==> config.mk <==
export PLATFORM = asap7
export DESIGN_NAME = baud_rate_generator_flat
export DESIGN_NICKNAME = d
export VERILOG_FILES = /design/src/rtl/baud_rate_generator_pkg.sv /design/src/rtl/baud_rate_generator_if.sv /design/src/rtl/baud_rate_generator_sync_edge_det.sv /design/src/rtl/baud_rate_generator.sv /design/src/flat_wrapper.sv
export SDC_FILE = /design/constraint.sdc
export NUM_CORES = 1
export LEC_CHECK = 0
export BUFFER_PORTS_ARGS = -buffer_cell BUFx2_ASAP7_75t_R
export CAP_MARGIN = 15
export CORE_ASPECT_RATIO = 0.7
export CORE_MARGIN = 2
export CORE_UTILIZATION = 45
export CORNER = BC
export CTS_BUF_LIST = BUFx8_ASAP7_75t_R BUFx16f_ASAP7_75t_R
export DETAILED_ROUTE_END_ITERATION = 16
export GPL_TIMING_DRIVEN = 0
export MAX_ROUTING_LAYER = M5
export PLACE_DENSITY = 0.76
export REMOVE_ABC_BUFFERS = 1
export SKIP_CTS_REPAIR_TIMING = 1
export SLEW_MARGIN = 10
export SYNTH_ARGS = -nofsm -noshare
export SYNTH_HDL_FRONTEND = slang
export SYNTH_SLANG_ARGS = --single-unit
==> constraint.sdc <==
# times in ps, capacitances in fF
create_clock -name uart_ref_clk -period 410 [get_ports uart_ref_clk]
set_input_delay 82 -clock uart_ref_clk [delete_from_list [all_inputs] [get_ports uart_ref_clk]]
set_output_delay 82 -clock uart_ref_clk [all_outputs]
set_load 0.5 [all_outputs]
==> src/rtl/baud_rate_generator_pkg.sv <==
// Shared types and constants for the UART baud-rate tick generator.
package baud_rate_generator_pkg;

  localparam int CD_W = 13;

  typedef logic [CD_W-1:0] baud_div_t;

  // A divisor of zero stops the generator.
  localparam baud_div_t CD_DISABLE = '0;

endpackage

==> src/rtl/baud_rate_generator_if.sv <==
// Control and tick signals between the UART core and the baud-rate generator.
interface baud_rate_generator_if;
  import baud_rate_generator_pkg::*;

  logic      uart_mode_sel;
  logic      baud_div_16;
  baud_div_t cd;
  logic      baud_tick;

  modport master (output uart_mode_sel, output baud_div_16, output cd, input baud_tick);
  modport slave  (input uart_mode_sel, input baud_div_16, input cd, output baud_tick);

endinterface

==> src/rtl/baud_rate_generator_sync_edge_det.sv <==
// Multi-flop synchronizer for an asynchronous strobe followed by a rising-edge detector.
// The output pulse is one clock wide and is built only from flops in this clock domain.
module sync_edge_det #(
  parameter int STG = 2
) (
  input  logic clk,
  input  logic rst_n,
  input  logic d,
  output logic pulse
);

  logic [STG-1:0] sync;
  logic           sync_qq;

  // Shift the raw input through the synchronizer and keep one delayed copy for edge detection.
  always_ff @(posedge clk or negedge rst_n) begin
    if (!rst_n) begin
      sync    <= '0;
      sync_qq <= 1'b0;
    end else begin
      sync    <= {sync[STG-2:0], d};
      sync_qq <= sync[STG-1];
    end
  end

  assign pulse = sync[STG-1] & ~sync_qq;

endmodule

==> src/rtl/baud_rate_generator.sv <==
// UART baud-rate tick generator: counts enables and emits one registered tick per cd enables.
// The enable is every clock (mode 0) or each synchronized rising edge of baud_div_16 (mode 1).
module baud_rate_generator
  import baud_rate_generator_pkg::*;
#(
  parameter int SYNC_STG = 2
) (
  input  logic                  uart_ref_clk,
  input  logic                  rst_n,
  baud_rate_generator_if.slave  bus
);

  logic      en_edge;
  logic      en;
  baud_div_t cd_m1;
  baud_div_t counter;
  logic      tick_q;

  sync_edge_det #(
    .STG (SYNC_STG)
  ) u_sync_edge_det (
    .clk   (uart_ref_clk),
    .rst_n (rst_n),
    .d     (bus.baud_div_16),
    .pulse (en_edge)
  );

  assign en    = bus.uart_mode_sel ? en_edge : 1'b1;
  assign cd_m1 = bus.cd - baud_div_t'(1);

  // Divider: a cd change applies at once; if the counter already sits at or past the new
  // terminal it wraps on the next enable rather than running round the full width.
  always_ff @(posedge uart_ref_clk or negedge rst_n) begin
    if (!rst_n) begin
      counter <= '0;
      tick_q  <= 1'b0;
    end else if (bus.cd == CD_DISABLE) begin
      counter <= '0;
      tick_q  <= 1'b0;
    end else if (!en) begin
      tick_q  <= 1'b0;
    end else if (counter >= cd_m1) begin
      counter <= '0;
      tick_q  <= 1'b1;
    end else begin
      counter <= counter + baud_div_t'(1);
      tick_q  <= 1'b0;
    end
  end

  assign bus.baud_tick = tick_q;

endmodule

==> src/flat_wrapper.sv <==
// flat-port wrapper written by rule: the top's interface ports become plain ports
module baud_rate_generator_flat import baud_rate_generator_pkg::*;
#(
  parameter int SYNC_STG = 2
)
  (uart_ref_clk, rst_n, bus_uart_mode_sel, bus_baud_div_16, bus_cd, bus_baud_tick);
  baud_rate_generator_if bus_i ();
  input  logic uart_ref_clk;
  input  logic rst_n;
  input wire logic [$bits(bus_i.uart_mode_sel)-1:0] bus_uart_mode_sel;
  input wire logic [$bits(bus_i.baud_div_16)-1:0] bus_baud_div_16;
  input wire logic [$bits(bus_i.cd)-1:0] bus_cd;
  output wire logic [$bits(bus_i.baud_tick)-1:0] bus_baud_tick;
  assign bus_i.uart_mode_sel = bus_uart_mode_sel;
  assign bus_i.baud_div_16 = bus_baud_div_16;
  assign bus_i.cd = bus_cd;
  assign bus_baud_tick = bus_i.baud_tick;
  baud_rate_generator #(.SYNC_STG(SYNC_STG)) u_core (.uart_ref_clk(uart_ref_clk), .rst_n(rst_n), .bus(bus_i));
endmodule
==> asap7_excerpts/config.mk <==
# Some lines of asap7/config.mk
# The design's config.mk overrides what is set with ?=.
export DONT_USE_CELLS          = *x1p*_ASAP7* *xp*_ASAP7*
export DONT_USE_CELLS          += SDF* ICG*
export IO_PLACER_H             ?= M4
export IO_PLACER_V             ?= M5
export MIN_ROUTING_LAYER       ?= M2
export MIN_CLK_ROUTING_LAYER   ?= M4
export MAX_ROUTING_LAYER       ?= M7
==> asap7_excerpts/tech.lef <==
# Some lines of asap7/lef/asap7_tech_1x_201209.lef
LAYER M1
  TYPE ROUTING ;
  DIRECTION VERTICAL ;
  PITCH 0.036 ;
  WIDTH 0.018 ;
END M1
LAYER M2
  TYPE ROUTING ;
  DIRECTION HORIZONTAL ;
  WIDTH 0.018 ;
  PITCH 0.045 0.036 ;
END M2
LAYER M3
  TYPE ROUTING ;
  DIRECTION VERTICAL ;
  PITCH 0.036 ;
  WIDTH 0.018 ;
END M3
LAYER M4
  TYPE ROUTING ;
  DIRECTION HORIZONTAL ;
  PITCH 0.048 ;
  WIDTH 0.024 ;
END M4
LAYER M5
  TYPE ROUTING ;
  DIRECTION VERTICAL ;
  PITCH 0.048 ;
  WIDTH 0.024 ;
END M5
LAYER M6
  TYPE ROUTING ;
  DIRECTION HORIZONTAL ;
  PITCH 0.064 ;
  WIDTH 0.032 ;
END M6
LAYER M7
  TYPE ROUTING ;
  DIRECTION VERTICAL ;
  PITCH 0.064 ;
  WIDTH 0.032 ;
  TYPE ROUTING ;
  DIRECTION VERTICAL ;
END M7
# Some lines of asap7/lef/asap7sc7p5t_28_R_1x_220121a.lef
SITE asap7sc7p5t
  CLASS CORE ;
  SIZE 0.054 BY 0.270 ;
END asap7sc7p5t
==> asap7_excerpts/setRC.tcl <==
# Some lines of asap7/setRC.tcl
# Resistance in kohm and capacitance in fF, per um of wire. Final timing uses extracted values instead.
set_layer_rc -layer M2 -resistance 4.62311E-02 -capacitance 1.84542E-01
set_layer_rc -layer M3 -resistance 3.63251E-02 -capacitance 1.53955E-01
set_layer_rc -layer M4 -resistance 2.03083E-02 -capacitance 1.89434E-01
set_layer_rc -layer M5 -resistance 1.93005E-02 -capacitance 1.71593E-01
set_layer_rc -layer M6 -resistance 1.18619E-02 -capacitance 1.76146E-01
set_layer_rc -layer M7 -resistance 1.25311E-02 -capacitance 1.47030E-01
set_wire_rc -signal -resistance 3.23151E-02 -capacitance 1.73323E-01
set_wire_rc -clock -resistance 5.13971E-02 -capacitance 1.44549E-01
==> asap7_excerpts/cells.lib <==
/* Parts of the Liberty data used for synthesis and timing (excerpt, values as in the source). It
   holds, for a selection of cell families, the type with the most total area after synthesis. Some
   cells of the worst setup path after layout are included. Some of that path's arcs have their
   delay table, in full. Of an arc's conditions, only those that set its delay on the path are kept.
   All files have the units and conditions of the first. Everything else is left out. */
/* asap7/lib/NLDM/asap7sc7p5t_OA_RVT_FF_nldm_211120.lib.gz */
library (asap7sc7p5t_OA_RVT_FF_nldm_211120) {
  delay_model : table_lookup;
  capacitive_load_unit (1,ff);
  leakage_power_unit : "1pW";
  time_unit : "1ps";
  voltage_unit : "1V";
  nom_temperature : 0;
  nom_voltage : 0.77;
  operating_conditions (PVT_0P77V_0C) {
    process : 1;
    temperature : 0;
    voltage : 0.77;
  }
  lu_table_template (delay_template_7x7_x1) {
    variable_1 : input_net_transition;
    variable_2 : total_output_net_capacitance;
  }
  cell (OA211x2_ASAP7_75t_R) {
    area : 0.11664;
    leakage_power () {
      value : 109.87;
    }
    pin (Y) {
      direction : output;
      function : "(A1 * B * C) + (A2 * B * C)";
      timing () {
        related_pin : "C";
        timing_sense : positive_unate;
        timing_type : combinational;
        when : "(A1 * A2 * B)";
        cell_fall (delay_template_7x7_x1) {
          index_1 ("5, 10, 20, 40, 80, 160, 320");
          index_2 ("1.44, 2.88, 5.76, 11.52, 23.04, 46.08, 92.16");
          values ( \
            "27.1437, 30.0481, 34.6625, 42.3958, 56.3538, 83.3534, 137.074", \
            "28.6706, 31.5883, 36.2155, 43.9349, 57.895, 84.929, 138.605", \
            "31.9513, 34.8739, 39.486, 47.2416, 61.2327, 88.2592, 141.959", \
            "39.046, 41.9706, 46.5695, 54.2892, 68.2576, 95.2904, 148.977", \
            "51.105, 54.2167, 59.0118, 66.8086, 80.8461, 107.709, 161.442", \
            "68.6112, 72.0345, 77.2663, 85.5249, 99.8177, 126.838, 180.398", \
            "94.7547, 98.6063, 104.514, 113.382, 128.08, 155.176, 208.584" \
          );
        }
      }
    }
    pin (A1) {
      direction : input;
      capacitance : 0.541166;
    }
    pin (A2) {
      direction : input;
      capacitance : 0.570419;
    }
    pin (B) {
      direction : input;
      capacitance : 0.437017;
    }
    pin (C) {
      direction : input;
      capacitance : 0.447261;
    }
  }
}
/* asap7/lib/NLDM/asap7sc7p5t_SIMPLE_RVT_FF_nldm_211120.lib.gz */
library (asap7sc7p5t_SIMPLE_RVT_FF_nldm_250407) {
  lu_table_template (delay_template_7x7) {
    variable_1 : input_net_transition;
    variable_2 : total_output_net_capacitance;
  }
  cell (NOR2x1_ASAP7_75t_R) {
    area : 0.08748;
    cell_leakage_power : 45.8729;
    leakage_power () {
      value : 45.8729;
    }
    pin (Y) {
      direction : output;
      function : "(!A * !B)";
    }
    pin (A) {
      direction : input;
      capacitance : 1.08944;
    }
    pin (B) {
      direction : input;
      capacitance : 1.10419;
    }
  }
  cell (OR4x1_ASAP7_75t_R) {
    area : 0.10206;
    pin (Y) {
      direction : output;
      function : "(A) + (B) + (C) + (D)";
      timing () {
        related_pin : "C";
        timing_sense : positive_unate;
        timing_type : combinational;
        cell_fall (delay_template_7x7) {
          index_1 ("5, 10, 20, 40, 80, 160, 320");
          index_2 ("0.72, 1.44, 2.88, 5.76, 11.52, 23.04, 46.08");
          values ( \
            "25.011, 27.8934, 32.5978, 40.5182, 54.6336, 81.568, 134.871", \
            "25.9044, 28.7735, 33.4832, 41.4054, 55.5268, 82.4623, 135.765", \
            "27.6714, 30.5369, 35.2469, 43.1719, 57.2928, 84.2386, 137.544", \
            "30.6466, 33.6204, 38.3894, 46.3987, 60.5524, 87.5018, 140.802", \
            "35.292, 38.3431, 43.2666, 51.441, 65.8672, 92.9728, 146.29", \
            "43.4682, 46.7068, 51.8352, 60.2463, 74.8031, 102.075, 155.58", \
            "58.0273, 61.5575, 67.1063, 75.9418, 90.8791, 118.162, 171.656" \
          );
        }
      }
    }
    pin (A) {
      direction : input;
      capacitance : 0.65693;
    }
    pin (B) {
      direction : input;
      capacitance : 0.613645;
    }
    pin (C) {
      direction : input;
      capacitance : 0.612334;
    }
    pin (D) {
      direction : input;
      capacitance : 0.630443;
    }
  }
  cell (XNOR2x2_ASAP7_75t_R) {
    area : 0.16038;
    cell_leakage_power : 154.365;
    leakage_power () {
      value : 154.365;
    }
    pin (Y) {
      direction : output;
      function : "(A * B) + (!A * !B)";
    }
    pin (A) {
      direction : input;
      capacitance : 1.08224;
    }
    pin (B) {
      direction : input;
      capacitance : 1.01434;
    }
  }
}
/* asap7/lib/NLDM/asap7sc7p5t_SEQ_RVT_FF_nldm_220123.lib */
library (asap7sc7p5t_SEQ_RVT_FF_nldm_220123) {
  cell (DFFASRHQNx1_ASAP7_75t_R) {
    area : 0.37908;
    leakage_power () {
      value : 190.671;
    }
    pin (QN) {
      direction : output;
      function : "IQN";
    }
    pin (CLK) {
      direction : input;
      capacitance : 0.503152;
    }
    pin (D) {
      direction : input;
      capacitance : 0.623429;
    }
    pin (RESETN) {
      direction : input;
      capacitance : 0.802909;
    }
    pin (SETN) {
      direction : input;
      capacitance : 1.16446;
    }
    ff (IQN,IQNN) {
      clear : "!SETN";
      clocked_on : "CLK";
      next_state : "!D";
      preset : "!RESETN";
    }
  }
}
; The excerpt's cells in the synthesized netlist
[synth_cell_usage]
columns = cell, n, total_area_um2
row1 = DFFASRHQNx1, 17, 6.444
row2 = OA211x2, 12, 1.400
row3 = NOR2x1, 14, 1.225
row4 = XNOR2x2, 7, 1.123
row5 = OR4x1, 5, 0.510
row6 = types not in the excerpt (29), 131, 13.005
row7 = all cells, 186, 23.707

; Slew, load and delay along the final worst setup path
; Loads are pin plus wire capacitance. Wire resistance can move a delay away from a plain table lookup.
[layout_launch]
path_kind = input port to flip-flop
input_arrival_ps = 82.0
[layout_arcs]
columns = cell, pins, edge_in_out, wire_delay_in_ps, in_slew_ps, load_cap_fF, arc_delay_ps
row1 = BUFx2, A to Y, fall to fall, 0.1, 0.2, 6.08, 18.1
row2 = OR5x1, E to Y, fall to fall, 0.2, 18.7, 8.16, 55.7
row3 = OR4x1, C to Y, fall to fall, 1.7, 51.3, 4.24, 43.3
row4 = XNOR2x2, A to Y, fall to rise, 0.7, 29.4, 1.37, 25.1
row5 = NAND3x1, C to Y, rise to fall, 0.1, 8.9, 0.72, 7.4
row6 = OR3x1, A to Y, fall to fall, 0.1, 10.2, 1.19, 20.9
row7 = AO21x2, B to Y, fall to fall, 0.2, 11.0, 11.14, 31.8
row8 = OA211x2, C to Y, fall to fall, 2.4, 34.5, 0.72, 35.6
row9 = OA22x2, B2 to Y, fall to fall, 0.1, 9.5, 0.73, 18.8
[layout_path_end]
t_arrival_ps = 344.2
required_time_ps = 439.6
path_slack_ps = 95.3

==> metrics.md <==
| Metric | Value |
|---|---|
| Run status | finished clean |
| Synthesized-area fraction occupied by ao, oa, aoi and oai cells | 0.2872 |
| Xor-xnor portion of the synthesized cell area | 0.08918 |
| Share of flip-flops with an asynchronous set or reset after synthesis | 1.000 |
| Final instance area | 26.52 um^2 |
| Post-route clock skew | 1.383 ps |
| Proportion of synthesized chip area in sequential cells | 0.2718 |
| Layout filler cell count | 274 |
| Routed wire length | 439 um |
| Core occupancy in the finished layout | 0.5448 |
| HPWL after DPL | 338.6 um |
| Unrepaired setup endpoints after global routing | no |
| Register-to-Register Path Depth | 8 |
| CTS Root Buffer Type | BUFx8_ASAP7_75t_R |
| Reg clk slew, reported paths | 11 ps |
| Clock tree from TritonCTS | done |
| Vias after detailed routing | 1805 |
| Area taken by multi-input logic gates | 15.28 um^2 |
| Post-DR vias/cell | 7.078 |
| Max VDD drop | 3.306 mV |
| Number of buffers added by the clock tree synthesis step | 3 |
| Register area | 6.444 um^2 |
| Clk buf depth | 2 |
| Max FO, Critical Path | 16 |
| Number of remaining DRC errors | 0 |
| Commonest cells in the synthesized netlist | INVx1_ASAP7_75t_R (23), DFFASRHQNx1_ASAP7_75t_R (17), NOR2x1_ASAP7_75t_R (14) |
| All-layer global routing usage | 0.05466 |
| Area fraction of the dominant cell type after synthesis | 0.2718 |
| Instance count of the mapped netlist | 186 |
| Worst skew pair latency | 34 ps |
| Main synth FF type | DFFASRHQNx1_ASAP7_75t_R |
| Total design power | 0.1967 mW |
| Tightest Pin Transition | 57.78 ps |
| Io pins | 18 |
| Top cells by area, synth | DFFASRHQNx1_ASAP7_75t_R (27%), OA211x2_ASAP7_75t_R (5.9%), NOR2x1_ASAP7_75t_R (5.2%) |
| M2 routing resource usage after global routing | 0.1043 |
| Diodes inserted | 0 |
| Fraction of layout cells with a size suffix above 1 | 0.4038 |
| Headroom to the max-slew limit | 0.8194 |
| Critical path endpoint category | register |
| Synth warn | 1 |
| Slew Limit Fails | 0 |
| Synthesis-to-finish area growth | 11.87% |
| Synth Area per Inst | 0.1275 um^2 |
| Final worst path period need | 314.7 ps |
| Total routed wire length on the M2 layer | 193 um |
| Mapped cell area | 23.71 um^2 |
| Synthesized flop and latch total | 17 |
| Core Rows | 21 |
| Final layout net count | 231 |
| M3 track demand over resource in global routing | 0.07294 |
| Worst Hold Class | register to register |
| Clock sinks | 17 |
| Placeable core region | 48.68 um^2 |
| Die Span X | 12.68 um |
| Sum of overflow across all layers after global routing | 0 |
| Antenna-violating nets left | 0 |
| Combinational family with the most area after synthesis | compound AO/OA/AOI/OAI gates |
| Effective utilization at floorplan | 0.4870 |
| Post-synthesis cell type with the largest combined area | DFFASRHQNx1_ASAP7_75t_R |
| Routed wire length per instance | 1.722 um |
| Sum of M4 wire segment lengths after detailed routing | 40 um |
| Final Wtd Congestion | 0.5673 |
| Maximum achievable frequency | 3178 MHz |
| Setup TNS Final | 0 ps |
| Pleak | 14.46 nW |
| Max cap viols | 0 |
| Share of the clock period used by the worst path | 0.7675 |
| Adder-Cell Fraction of Synth Area | 0.01661 |
| Most common cell in the synthesized netlist | INVx1_ASAP7_75t_R |
| Data arrival, critical path | 344 ps |
| Final Setup Violations | 0 |
| Drt initial violations | 57 |
| Worst reg2reg setup slack | 149 ps |
| Worst hold slack across all endpoints | 30.63 ps |
| Wire length on M3 | 188 um |
| Area enclosed by the die boundary | 127.7 um^2 |
| Iteration count of the initial detailed-routing pass | 4 |
| Placement Cell Area | 25.94 um^2 |
| Port buffer count | 17 |
| Global-route wire length before repair | 715 um |
| Pin count of the biggest net entering global routing | 18 |
| Die H | 10.07 um |
| Start-to-end type of the worst setup path | primary input to register |
| Most crowded layer after global routing | M2 |
| Count of H-tree levels built during CTS | 1 |
| Number of cells on the worst hold path | 1 |
| Number of hold-slack violations in the final timing report | 0 |
| Element type at the critical path start | primary input |
| M4 Usage GRT | 0.01681 |
| Via count of the first global-routing pass | 1615 |
| WP data required | 440 ps |
| Post-synthesis simple-gate area fraction | 0.2515 |
| Power per unit of standard cell area | 7416 nW/um^2 |
| Distinct cells, synth | 34 |
final timing paths:
| check | startpoint | to |
|---|---|---|
| max | bus_cd[1] | u_core.counter[11]$_DFFE_PN0P_ |
| min | u_core.u_sync_edge_det.sync[0]$_DFF_PN0_ | u_core.u_sync_edge_det.sync[1]$_DFF_PN0_ |
| min reg2reg | u_core.u_sync_edge_det.sync[0]$_DFF_PN0_ | u_core.u_sync_edge_det.sync[1]$_DFF_PN0_ |
| max in group asynchronous | rst_n | u_core.counter[8]$_DFFE_PN0P_ |
| min in group asynchronous | rst_n | u_core.counter[2]$_DFFE_PN0P_ |
| max reg2reg | u_core.counter[1]$_DFFE_PN0P_ | u_core.counter[11]$_DFFE_PN0P_ |
metrics by stage:
step / setup WS, ps / std cells
2_1_floorplan: 101.6 / 192
5_1_grt: 92.19 / 255
6_report: 95.34 / 255
3_3_place_gp: 64.59 / 251
3_5_place_dp: 65.13 / 251
4_1_cts: 100.1 / 255
registers in the layout, indices dropped and copies added (netlist names):
register                        cells
u_core.bus.baud_tick                1
u_core.counter                     13
u_core.u_sync_edge_det.sync         2
u_core.u_sync_edge_det.sync_qq      1
metal layers:
metal  vias up  part of all wire
M4          18             0.091
M7           -                 0
M5           0             0.039
M3          97              0.43
M1         700                 -
M2         990              0.44
M6           0                 0
worst max-delay path, stage by stage:
cell and delay, ps:
BUFx2_ASAP7_75t_R 18, OR5x1_ASAP7_75t_R 56, OR4x1_ASAP7_75t_R 43, XNOR2x2_ASAP7_75t_R 25, NAND3x1_ASAP7_75t_R 7, OR3x1_ASAP7_75t_R 21, AO21x2_ASAP7_75t_R 32, OA211x2_ASAP7_75t_R 36
OA22x2_ASAP7_75t_R 19
kinds of logic (layout without fill, tap and decap cells):
logic type | count (synthesis) | after routing
AND/OR/NAND/NOR | 64 | 64
AO/OA/AOI/OAI | 55 | 55
buffers and inverters | 33 | 44
flip-flops | 17 | 17
XOR/XNOR | 13 | 13
adder cells (fa/ha/maj) | 3 | 3
other | 1 | 17
power breakdown:
part | switching, mW | leakage [nW] | internal (mW)
Sequential | 0.0161 | 1.81 | 0.0565
Combinational | 0.0304 | 12.2 | 0.0377
Clock | 0.0221 | 0.489 | 0.0339
layout by cell type (no fill, tap or decap), drive strengths merged, types with 6 or more instances in the layout:
cell and n:
INV 24, NOR2 14, AO21 15, AND2 11
OA211 12, DFFASRHQN 17, OR4 6, XNOR2 9
BUF 20, OR3 12, OA21 7, AND3 7
TIEHI 17
layout make-up:
type / count / share of cell area
well taps: 42 / 0.04618
flip-flops and latches: 17 / 0.2430
tie cells: 17 / 0.02804
inverters: 23 / 0.03793
multi-input cells: 135 / 0.5761
clock inverters: 1 / 0.002199
clock buffers: 3 / 0.01979
repair buffers: 17 / 0.04673
Power figures use the tool's default switching activity.
